**src/rtl/uart_fifo_ctrl.sv**
```systemverilog
`default_nettype none
// ============================================================================
// Module   : uart_fifo_ctrl
// Brief    : Power-of-two synchronous FIFO for UART TX/RX paths with level,
//            thresholds, sticky errors and flush. Define UART_FIFO_FWFT_EN
//            for first-word fall-through read data.
// Revision : 1.0 - initial release
// ============================================================================
module uart_fifo_ctrl #(
  parameter int DATA_WIDTH    = 8,
  parameter int ADDR_WIDTH    = 3,
  parameter int AFULL_THRESH  = 6,
  parameter int AEMPTY_THRESH = 2
) (
  input  logic                  clk,
  input  logic                  reset,
  input  logic                  i_flush,
  input  logic                  i_wr_en,
  input  logic [DATA_WIDTH-1:0] i_data_wr,
  input  logic                  i_rd_en,
  output logic [DATA_WIDTH-1:0] o_data_rd,
  output logic                  o_full,
  output logic                  o_empty,
  output logic                  o_almost_full,
  output logic                  o_almost_empty,
  output logic [ADDR_WIDTH:0]   o_level,
  output logic                  o_overflow,
  output logic                  o_underflow,
  input  logic                  i_clr_err
);

  localparam int                DEPTH     = 1 << ADDR_WIDTH;
  localparam logic [ADDR_WIDTH:0] c_DEPTH  = (ADDR_WIDTH+1)'(DEPTH);
  localparam logic [ADDR_WIDTH:0] c_AFULL  = (ADDR_WIDTH+1)'(AFULL_THRESH);
  localparam logic [ADDR_WIDTH:0] c_AEMPTY = (ADDR_WIDTH+1)'(AEMPTY_THRESH);
  localparam logic [ADDR_WIDTH:0] c_LVL_ONE = (ADDR_WIDTH+1)'(1);
  localparam logic [ADDR_WIDTH-1:0] c_PTR_ONE = ADDR_WIDTH'(1);

  logic [DATA_WIDTH-1:0] r_mem [DEPTH];
  logic [ADDR_WIDTH-1:0] r_wr_ptr;
  logic [ADDR_WIDTH-1:0] r_rd_ptr;
  logic [ADDR_WIDTH:0]   r_level;
  logic                  r_overflow;
  logic                  r_underflow;

  logic w_full;
  logic w_empty;
  logic w_wr_acc;
  logic w_rd_acc;
  logic w_ovf_set;
  logic w_udf_set;

  // Flags come only from the registered level, so they never see wr_en/rd_en.
  assign w_full  = (r_level == c_DEPTH);
  assign w_empty = (r_level == '0);

  // Flush swallows both requests entirely, including their error side effects.
  assign w_wr_acc  = i_wr_en && !w_full  && !i_flush;
  assign w_rd_acc  = i_rd_en && !w_empty && !i_flush;
  assign w_ovf_set = i_wr_en && w_full  && !i_flush;
  assign w_udf_set = i_rd_en && w_empty && !i_flush;

  always_ff @(posedge clk) begin
    if (w_wr_acc) begin
      r_mem[r_wr_ptr] <= i_data_wr;
    end
  end

  always_ff @(posedge clk or posedge reset) begin
    if (reset) begin
      r_wr_ptr    <= '0;
      r_rd_ptr    <= '0;
      r_level     <= '0;
      r_overflow  <= 1'b0;
      r_underflow <= 1'b0;
    end else begin
      r_overflow  <= (r_overflow  && !i_clr_err) || w_ovf_set;
      r_underflow <= (r_underflow && !i_clr_err) || w_udf_set;
      if (i_flush) begin
        r_wr_ptr <= '0;
        r_rd_ptr <= '0;
        r_level  <= '0;
      end else begin
        if (w_wr_acc) r_wr_ptr <= r_wr_ptr + c_PTR_ONE;
        if (w_rd_acc) r_rd_ptr <= r_rd_ptr + c_PTR_ONE;
        case ({w_wr_acc, w_rd_acc})
          2'b10:   r_level <= r_level + c_LVL_ONE;
          2'b01:   r_level <= r_level - c_LVL_ONE;
          default: r_level <= r_level;
        endcase
      end
    end
  end

`ifdef UART_FIFO_FWFT_EN
  assign o_data_rd = r_mem[r_rd_ptr];
`else
  logic [DATA_WIDTH-1:0] r_data_rd;

  always_ff @(posedge clk or posedge reset) begin
    if (reset) begin
      r_data_rd <= '0;
    end else if (w_rd_acc) begin
      r_data_rd <= r_mem[r_rd_ptr];
    end
  end

  assign o_data_rd = r_data_rd;
`endif

  assign o_full         = w_full;
  assign o_empty        = w_empty;
  assign o_almost_full  = (r_level >= c_AFULL);
  assign o_almost_empty = (r_level <= c_AEMPTY);
  assign o_level        = r_level;
  assign o_overflow     = r_overflow;
  assign o_underflow    = r_underflow;

endmodule
`default_nettype wire

```
**config.mk**
```make
export PLATFORM = asap7
export DESIGN_NAME = uart_fifo_ctrl
export DESIGN_NICKNAME = d
export VERILOG_FILES = /design/src/rtl/uart_fifo_ctrl.sv
export SDC_FILE = /design/constraint.sdc
export NUM_CORES = 1
export LEC_CHECK = 0
export ABC_CLOCK_PERIOD_IN_PS = 380
export CAP_MARGIN = 10
export CORE_UTILIZATION = 40
export CORNER = TC
export CTS_BUF_LIST = BUFx8_ASAP7_75t_R
export DETAILED_ROUTE_END_ITERATION = 16
export DONT_BUFFER_PORTS = 1
export HOLD_SLACK_MARGIN = 8.0
export PLACE_DENSITY = 0.54
export SLEW_MARGIN = 10
export SYNTH_ARGS = -nofsm -noshare
export SYNTH_HDL_FRONTEND = slang
export SYNTH_SLANG_ARGS = --single-unit
```
**constraint.sdc**
```tcl
# times in ps, capacitances in fF
create_clock -name clk -period 380 [get_ports clk]
set_input_delay 76 -clock clk [delete_from_list [all_inputs] [get_ports clk]]
set_output_delay 76 -clock clk [all_outputs]
set_load 2 [all_outputs]
```
## Word level (Yosys, flattened, before mapping)

Memories as Yosys holds them, arrays and structs flattened. A register that Yosys moved wholly into a read port is not among the register bits.
Cells that the tools add are included.

- Flip-flop bits (word level): 12
- Logic and storage cells: 43
- RAM bits: 64
- Output and inout port bits: 18
- Memories kept: 1
- Input bits: 14

Memories:

| name | depth | width | rd ports | clocked after Yosys merged registers in | write ports | RTL line | text |
|---|---|---|---|---|---|---|---|
| r_mem | 8 | 8 | 1 | 1 | 1 | 39 | `logic [DATA_WIDTH-1:0] r_mem [DEPTH];` |

- Mux-type cells: 8
- Reduce and logical (&&, ||, !) cells: 20
- $add $sub $neg: 4
- Order comparisons: 2
- Eq/ne operators: 3

Operator list:

| kind | count |
|---|---|
| 3-bit two-way mux | 4 |
| 1-bit logical AND | 10 |
| 4-bit case mux with 2 select lines | 1 |
| 3-bit by 1-bit adder with 3-bit output, second input constant | 2 |
| 4-bit by 1-bit adder with 4-bit output, second input constant | 1 |
| 4-bit == test, second input constant | 1 |
| 4-bit by 3-bit >= comparator with 1-bit output, second input constant | 1 |
| 4-bit by 2-bit <= comparator with 1-bit output, second input constant | 1 |
| 1-bit logical NOT | 4 |
| 4-bit logical NOT | 1 |
| 4-bit two-way mux | 1 |
| 2-bit nonzero test | 2 |
| 4-bit by 1-bit subtractor with 4-bit output, second input constant | 1 |
| 3-bit nonzero test | 1 |
| 2-bit by 1-bit == test with 1-bit output, second input constant | 1 |
| 2-bit == test, second input constant | 1 |
| 1-bit logical OR | 2 |
| 1-bit two-way mux | 2 |

## Logic depth before layout (Yosys ltp)

Gate-level depths: netlist of the first run.

- Depth after elaboration: 7
- Depth in mapped cells: 10
- Gate-level depth less buffers: 8

## Least setup slack after synthesis of the first run

Ideal clock, no wire load.

- Path kind: register -> register
- From: register r_level[2], in the netlist o_level[2]
- To: register r_level[2], in the netlist o_level[2]
- Library setup time: 8.4 ps
- Buffers on the path: 2
- Cell stages (with the launch flop): 11
- Path slack: 9.7 ps
- Data arrival time: 361.9 ps
- Required time: 371.6 ps
- Period minus slack after synthesis: 370.3 ps
- Cell sequence: DFFASRHQNx1 BUFx12f AND3x2 AO211x2 BUFx2 AND2x2 FAx1 INVx1 OR4x2 OA211x2 OR4x2

- Longest elaborated chain between the ends: 7
- Elaborated cells on any way between the ends: 15
- Those cells by class: add/sub (2); eq/ne (3); mux (2); reduce/logical (8)

RTL lines:

| what | RTL line | text |
|---|---|---|
| from (decl) | 42 | `logic [ADDR_WIDTH:0] r_level;` |
| from (signal assigned) | 87 | `2'b10: r_level <= r_level + c_LVL_ONE;` |
| from (signal assigned) | 88 | `2'b01: r_level <= r_level - c_LVL_ONE;` |
| from (signal assigned) | 89 | `default: r_level <= r_level;` |
| 4-bit == test / 4-bit logical NOT (equally long branches) | 54, 55 |  |
| 1-bit logical NOT (on tied branches) | 58, 59 |  |
| 1-bit logical AND (on tied branches) (2 in series) | 58, 59 |  |
| 2-bit by 1-bit == test with 1-bit output / 2-bit == test (equally long branches) | 86 | `case ({w_wr_acc, w_rd_acc})` |
| 4-bit case mux with 2 select lines | 86 |  |
| 4-bit two-way mux | 79 | `if (i_flush) begin` |

Parallel ways exist; a longest one is shown, timed or not.
A chain may end at the register's enable or synchronous reset.

## Final worst setup path of the first run

- From: register r_level[0], in the netlist o_level[0]
- To: register r_level[2], in the netlist o_level[2]

The elaborated chain is that of the path after synthesis.

==> qor.csv, run 1 <==
stage,metric,value,unit
critical_path,crit path max fanout,5,
outcome,run status,finished clean,
power_and_ir_drop,leakage power,53.0,nW
sta,fmax,2.93,GHz
power_and_ir_drop,Tot Pwr,0.000972,W
critical_path,CP endpoint kind,register,
finish,"commonest cells after routing, fill and taps aside","92 x INVx1, 71 x AO21x1, 64 x DFFHQNx1, 35 x OR4x1",
floorplanning,die width,14.6,µm
power_and_ir_drop,Psw,0.000313,W
place,area post-placement,64.7,µm²
finish,Post-layout nets,524,
floorplanning,die area,213,µm²
floorplanning,Die Ht,14.6,µm
cts,post-CTS sizing,0,
critical_path,WP data required,428,ps
sta,setup tns final,0,ps
synthesis,Synth cell types,36,
power_and_ir_drop,Seq pwr share,0.474,
synthesis,synthesized area per cell,0.126,µm²
cts,CTS tree,done,
critical_path,Startpoint Class,register,
global_route,gr busiest metal,M2,
global_route,M3 Use GR,0.148,
cts,CTS Hold Bufs,0,
cts,"CTS clk-pin slew, worst paths",16,ps
sta,Fin. Hold Viols,0,
finish,Finished Cell Area,66.6,µm²
critical_path,Worst Path Buf+Inv,1,
place,final RePlAce weighted congestion,0.529,
power_and_ir_drop,Pint,0.000659,W
global_route,M4 Use GR,0.0297,
synthesis,Syn Inst Count,503,
sta,final clock skew,2.87,ps
critical_path,CP arrival,389,ps
run,Max Cap Violations,0,
finish,diodes inserted,0,
cts,total setup buffers inserted after CTS,0,
critical_path,critical-path cell list,NAND3x1 > OA211x2 > AND2x2 > FAx1 > INVx1 > OR4x2 > OA211x2 > OR4x2,
cts,CTS H-Tree Depth,3,
power_and_ir_drop,Max IR drop VDD,2.95,mV
cts,CTS Buf Count,9,
sta,fin crit share,0.899,
sta,Final Max Tran Viols,0,
synthesis,Post-Syn Area,63.3,µm²
synthesis,"Seq/Total Area, Yosys",0.415,
routing,total routed wirelength,1350,µm
routing,Antenna Nets Post-Route,0,
synthesis,yosys warns,1,
min_path,worst min path class,input port to register,
floorplanning,Ports,32,
place,IO Port Bufs,0,
sta,Slew headroom,0.472,
global_route,largest net degree at the start of global routing,68,
global_route,M2 usage,0.199,
sta,worst hold slack,15.3,ps
power_and_ir_drop,Comb pwr share,0.348,
critical_path,Worst path top cell family by delay,simple AND/OR/NAND/NOR gates,
sta,final setup violation count,0,
critical_path,CP peak stage delay,77,ps
floorplanning,Placeable Area,156,µm²
routing,drt initial violations,96,
global_route,global-route wire length before repair,2120,µm
routing,DRC violations left,0,
synthesis,ys async rst share,0.238,
finish,"most common cell after layout, fill and taps aside",INVx1,
global_route,gr usage total,0.0799,
routing,DRT Pass-1 Iters,4,
global_route,grt total ovfl,0,
floorplanning,Initial Utilization,0.407,
sta,fin crit period,342,ps
cts,clock sink count,84,
power_and_ir_drop,switch share,0.322,
critical_path,crit path max-delay cell type,DFFASRHQNx1,
sta,RSZ-0062 raised after global routing,no,
synthesis,Main synth FF type,DFFHQNx1,
routing,Vias/cell,7.26,
finish,area grow syn2layout,5.23,%
critical_path,crit path kind,register to register,
finish,share of layout cells above drive strength 1,0.203,
cts,Clock Latency Late Sink,54,ps
routing,Vias,4394,
place,dpl hpwl,890,µm
cts,CTS max path bufs,2,
cts,Clock Tree Root,BUFx8,
power_and_ir_drop,P per Cell Area,14600,nW/µm²
routing,WL/cell,2.24,µm
floorplanning,Row Count,46,
synthesis,register bit total from synthesis,84,
global_route,vias in the first global route,3865,
power_and_ir_drop,Clk pwr share,0.178,
sta,Worst Tran Pin Value,169,ps
-- power groups by stage --
| stage | registers, W | clock network (W) | logic [W] |
|---|---|---|---|
| CTS | 0.000461 | 0.000177 | 0.000339 |
| finish | 0.000461 | 0.000173 | 0.000338 |
| global route | 0.000466 | 0.000185 | 0.000358 |
| detailed placement | 0.000470 | 0 | 0.000337 |
| global placement | 0.000470 | 0 | 0.000337 |
| floorplan | 0.000461 | 0 | 0.000316 |
-- worst paths after layout --
check | cells past startpoint | slack, ps | start | to
max in group asynchronous | 1 | 307 | reset | o_level[0]
worst max-delay path | 8 | 38 | o_level[0] | o_level[2]
worst min-delay path | 1 | 15 | i_flush | o_level[3]
worst min register to register | 2 | 65 | r_mem[4][1] | r_mem[4][1]
min in group asynchronous | 1 | 43 | reset | o_data_rd[5]
worst max register to register | 8 | 38 | o_level[0] | o_level[2]
-- cells in the mapped netlist, drive strengths merged (5+ instances only) --
library cell   n  area, µm²
OA21          32       3.27
INV           89       3.89
DFFASRHQN     20       7.58
OR4           37       3.81
OA211         20       2.33
AND3           8      0.714
AND2          10      0.875
OA31          10       2.19
DFFHQN        64       18.7
BUF           34       3.03
NOR2          24       2.10
AND4          33       3.38
OR3            5      0.437
AO21          71       6.21
NAND2         27       2.36
-- final cells by class --
class | count | area [µm²]
fill | 794 | 89.0
multi-input combinational | 295 | 30.1
sequential | 84 | 26.2
inverter | 89 | 3.89
tap | 92 | 2.68
clock buffer | 9 | 1.57
timing repair buffer | 10 | 0.933
tie | 20 | 0.875
clock inverter | 6 | 0.321
-- per-stage QoR --
stage | worst slack (ps) | std cells | util
after floorplan | 9.74 | 522 | -
after global placement | 46.2 | 590 | 0.416
after detailed placement | 41.8 | 590 | 0.416
after CTS | 39.0 | 605 | 0.428
after global routing | 31.4 | 605 | 0.428
final | 38.3 | 605 | 0.428
-- routing by layer --
layer | vias up | wire (µm) | part of all wire
M1 | 1718 | - | -
M2 | 2449 | 604 | 0.45
M3 | 194 | 617 | 0.46
M4 | 33 | 102 | 0.075
M5 | 0 | 28 | 0.021
M6 | 0 | 0 | 0
M7 | - | 0 | 0
-- sequential cells by signal, indices dropped and copies added (netlist names) --
name         flops
o_level          4
o_underflow      1
o_overflow       1
o_data_rd        8
r_rd_ptr         3
r_mem           64
r_wr_ptr         3
-- logic make-up (layout without fill, tap and decap cells) --
| group | Yosys count | count (layout) | share of synthesized area |
|---|---|---|---|
| other | 1 | 20 | 0.000691 |
| buffers and inverters | 123 | 114 | 0.109 |
| AO/OA/AOI/OAI | 140 | 140 | 0.236 |
| adder cells (fa/ha/maj) | 1 | 1 | 0.00322 |
| XOR/XNOR | 2 | 2 | 0.00507 |
| AND/OR/NAND/NOR | 152 | 152 | 0.231 |
| flip-flops | 84 | 84 | 0.415 |
-- worst reg2reg max path, stage by stage, from the launching register on --
cell and delay, ps:
DFFASRHQNx1 77, NAND3x1 17, OA211x2 42, AND2x2 26, FAx1 30, INVx1 18, OR4x2 45, OA211x2 36
OR4x2 45
(Power assumes the default switching activity.)
==> inputs of run 2 (changes only) <==
--- a/config.mk
+++ b/config.mk
@@ -14,6 +14,7 @@
 export DONT_BUFFER_PORTS = 1
 export HOLD_SLACK_MARGIN = 8.0
 export PLACE_DENSITY = 0.54
+export RECOVER_POWER = 50
 export SLEW_MARGIN = 10
 export SYNTH_ARGS = -nofsm -noshare
 export SYNTH_HDL_FRONTEND = slang
==> qor.csv, run 2 (synthesized netlist as in run 1, its figures left out) <==
stage,metric,value,unit
global_route,gr usage total,0.0799,
floorplanning,die width,14.6,µm
sta,fin crit share,0.909,
outcome,run status,finished clean,
sta,fmax,2.90,GHz
place,final RePlAce weighted congestion,0.529,
cts,CTS tree,done,
global_route,M4 Use GR,0.0297,
place,IO Port Bufs,0,
routing,WL/cell,2.24,µm
routing,Antenna Nets Post-Route,0,
global_route,M2 usage,0.199,
sta,final clock skew,2.90,ps
floorplanning,Row Count,46,
power_and_ir_drop,P per Cell Area,14600,nW/µm²
finish,Fillers,796,
critical_path,crit path max-delay cell type,DFFASRHQNx1,
finish,Largest register FFs,64,
critical_path,crit path kind,register to register,
routing,Vias,4377,
global_route,gr busiest metal,M2,
routing,DRC violations left,0,
routing,Vias/cell,7.23,
critical_path,WP data required,422,ps
finish,final non-filler cell total,605,
global_route,global-route wire length before repair,2120,µm
power_and_ir_drop,leakage power,52.7,nW
cts,CTS H-Tree Depth,3,
sta,Fin. Hold Viols,0,
cts,total setup buffers inserted after CTS,0,
critical_path,CP endpoint kind,register,
finish,share of layout cells above drive strength 1,0.199,
place,dpl hpwl,890,µm
cts,Clock Tree Root,BUFx8,
floorplanning,Die Ht,14.6,µm
global_route,largest net degree at the start of global routing,68,
cts,CTS Buf Count,9,
finish,"most common cell after layout, fill and taps aside",INVx1,
finish,area grow syn2layout,5.07,%
finish,footprint of the multi-input gates,30.1,µm²
global_route,M3 Use GR,0.148,
global_route,grt total ovfl,0,
sta,Final Max Tran Viols,0,
power_and_ir_drop,Max IR drop VDD,2.95,mV
finish,Post-layout nets,524,
floorplanning,Placeable Area,156,µm²
floorplanning,Initial Utilization,0.407,
floorplanning,Ports,32,
min_path,worst min path class,input port to register,
power_and_ir_drop,Clk pwr share,0.178,
cts,CTS max path bufs,2,
cts,CTS Hold Bufs,0,
critical_path,CP peak stage delay,77,ps
place,Cells after DPL,590,
power_and_ir_drop,Comb pwr share,0.347,
cts,Clock Latency Late Sink,54,ps
routing,DRT Pass-1 Iters,4,
power_and_ir_drop,Pint,0.000658,W
cts,clock sink count,84,
cts,post-CTS sizing,0,
critical_path,critical-path cell list,AND3x1 > AO211x2 > BUFx2 > OR3x1 > AO21x1,
routing,drt initial violations,76,
sta,RSZ-0062 raised after global routing,no,
routing,total routed wirelength,1360,µm
sta,final setup violation count,0,
critical_path,crit path max fanout,40,
floorplanning,die area,213,µm²
finish,"commonest cells after routing, fill and taps aside","92 x INVx1, 71 x AO21x1, 64 x DFFHQNx1, 35 x OR4x1, 33 x AND4x1",
finish,"Most flops, register",r_mem,
sta,fin crit period,345,ps
finish,Reg area,26.2,µm²
run,Max Cap Violations,0,
power_and_ir_drop,Psw,0.000313,W
sta,setup tns final,0,ps
critical_path,CP arrival,387,ps
sta,Slew headroom,0.474,
critical_path,Startpoint Class,register,
power_and_ir_drop,Seq pwr share,0.475,
sta,worst hold slack,15.4,ps
cts,"CTS clk-pin slew, worst paths",16,ps
finish,diodes inserted,0,
global_route,vias in the first global route,3865,
power_and_ir_drop,switch share,0.322,
sta,Worst Tran Pin Value,168,ps
run 2: cell count changes in the layout (fill, tap and decap cells not counted):
cell / previous run / this run
AND3x2: 1 / 0
BUFx3: 9 / 4
AND4x1: 32 / 33
AND3x1: 7 / 8
AND4x2: 1 / 0
BUFx2: 0 / 5
run 2: power groups by stage:
stage	Combinational, W	Clock [W]	Sequential (W)
detailed placement	0.000337	0	0.000470
finish	0.000337	0.000173	0.000460
floorplan	0.000316	0	0.000461
global route	0.000357	0.000185	0.000466
global placement	0.000337	0	0.000470
CTS	0.000339	0.000177	0.000461
run 2: worst paths after layout:
| kind | startpoint | endpoint | slack, ps | depth (start not counted) |
|---|---|---|---|---|
| min in group asynchronous | reset | o_data_rd[1] | 43 | 1 |
| setup / recovery | o_level[0] | r_mem[2][5] | 35 | 5 |
| setup reg to reg | o_level[0] | r_mem[2][5] | 35 | 5 |
| hold / removal | i_flush | o_level[3] | 15 | 1 |
| max in group asynchronous | reset | o_level[0] | 307 | 1 |
| hold reg to reg | r_mem[4][1] | r_mem[4][1] | 65 | 2 |
run 2: routing by layer:
metal,wire [µm],part of all wire
M2,598,0.44
M3,622,0.46
M4,104,0.077
M5,28,0.021
M6,0,0
M7,0,0
run 2: cell type report:
class | instances | share of cell area
Tie cell | 20 | 0.0132
Multi-Input combinational cell | 295 | 0.452
Clock inverter | 6 | 0.00482
Tap cell | 92 | 0.0403
Clock buffer | 9 | 0.0237
Sequential cell | 84 | 0.395
Timing Repair Buffer | 10 | 0.0129
Inverter | 89 | 0.0585
run 2: critical path: cells and delay by family, from the launching register on:
family / cells / cell delay [ps]
AOI/OAI and AO/OA: 2 / 62
DFF: 1 / 77
buffers and inverters: 1 / 63
and+or+nand+nor: 2 / 107
run 2: stage by stage:
| step | worst slack [ps] | cell area [µm²] | utilization | power, W |
|---|---|---|---|---|
| global route | 27.2 | 66.5 | 0.427 | 0.00101 |
| detailed placement | 41.8 | 64.7 | 0.416 | 0.000807 |
| finish | 34.7 | 66.5 | 0.427 | 0.000970 |
| CTS | 39.0 | 66.6 | 0.428 | 0.000977 |
| global placement | 46.2 | 64.7 | 0.416 | 0.000806 |
| floorplan | 9.74 | 64.1 | - | 0.000777 |
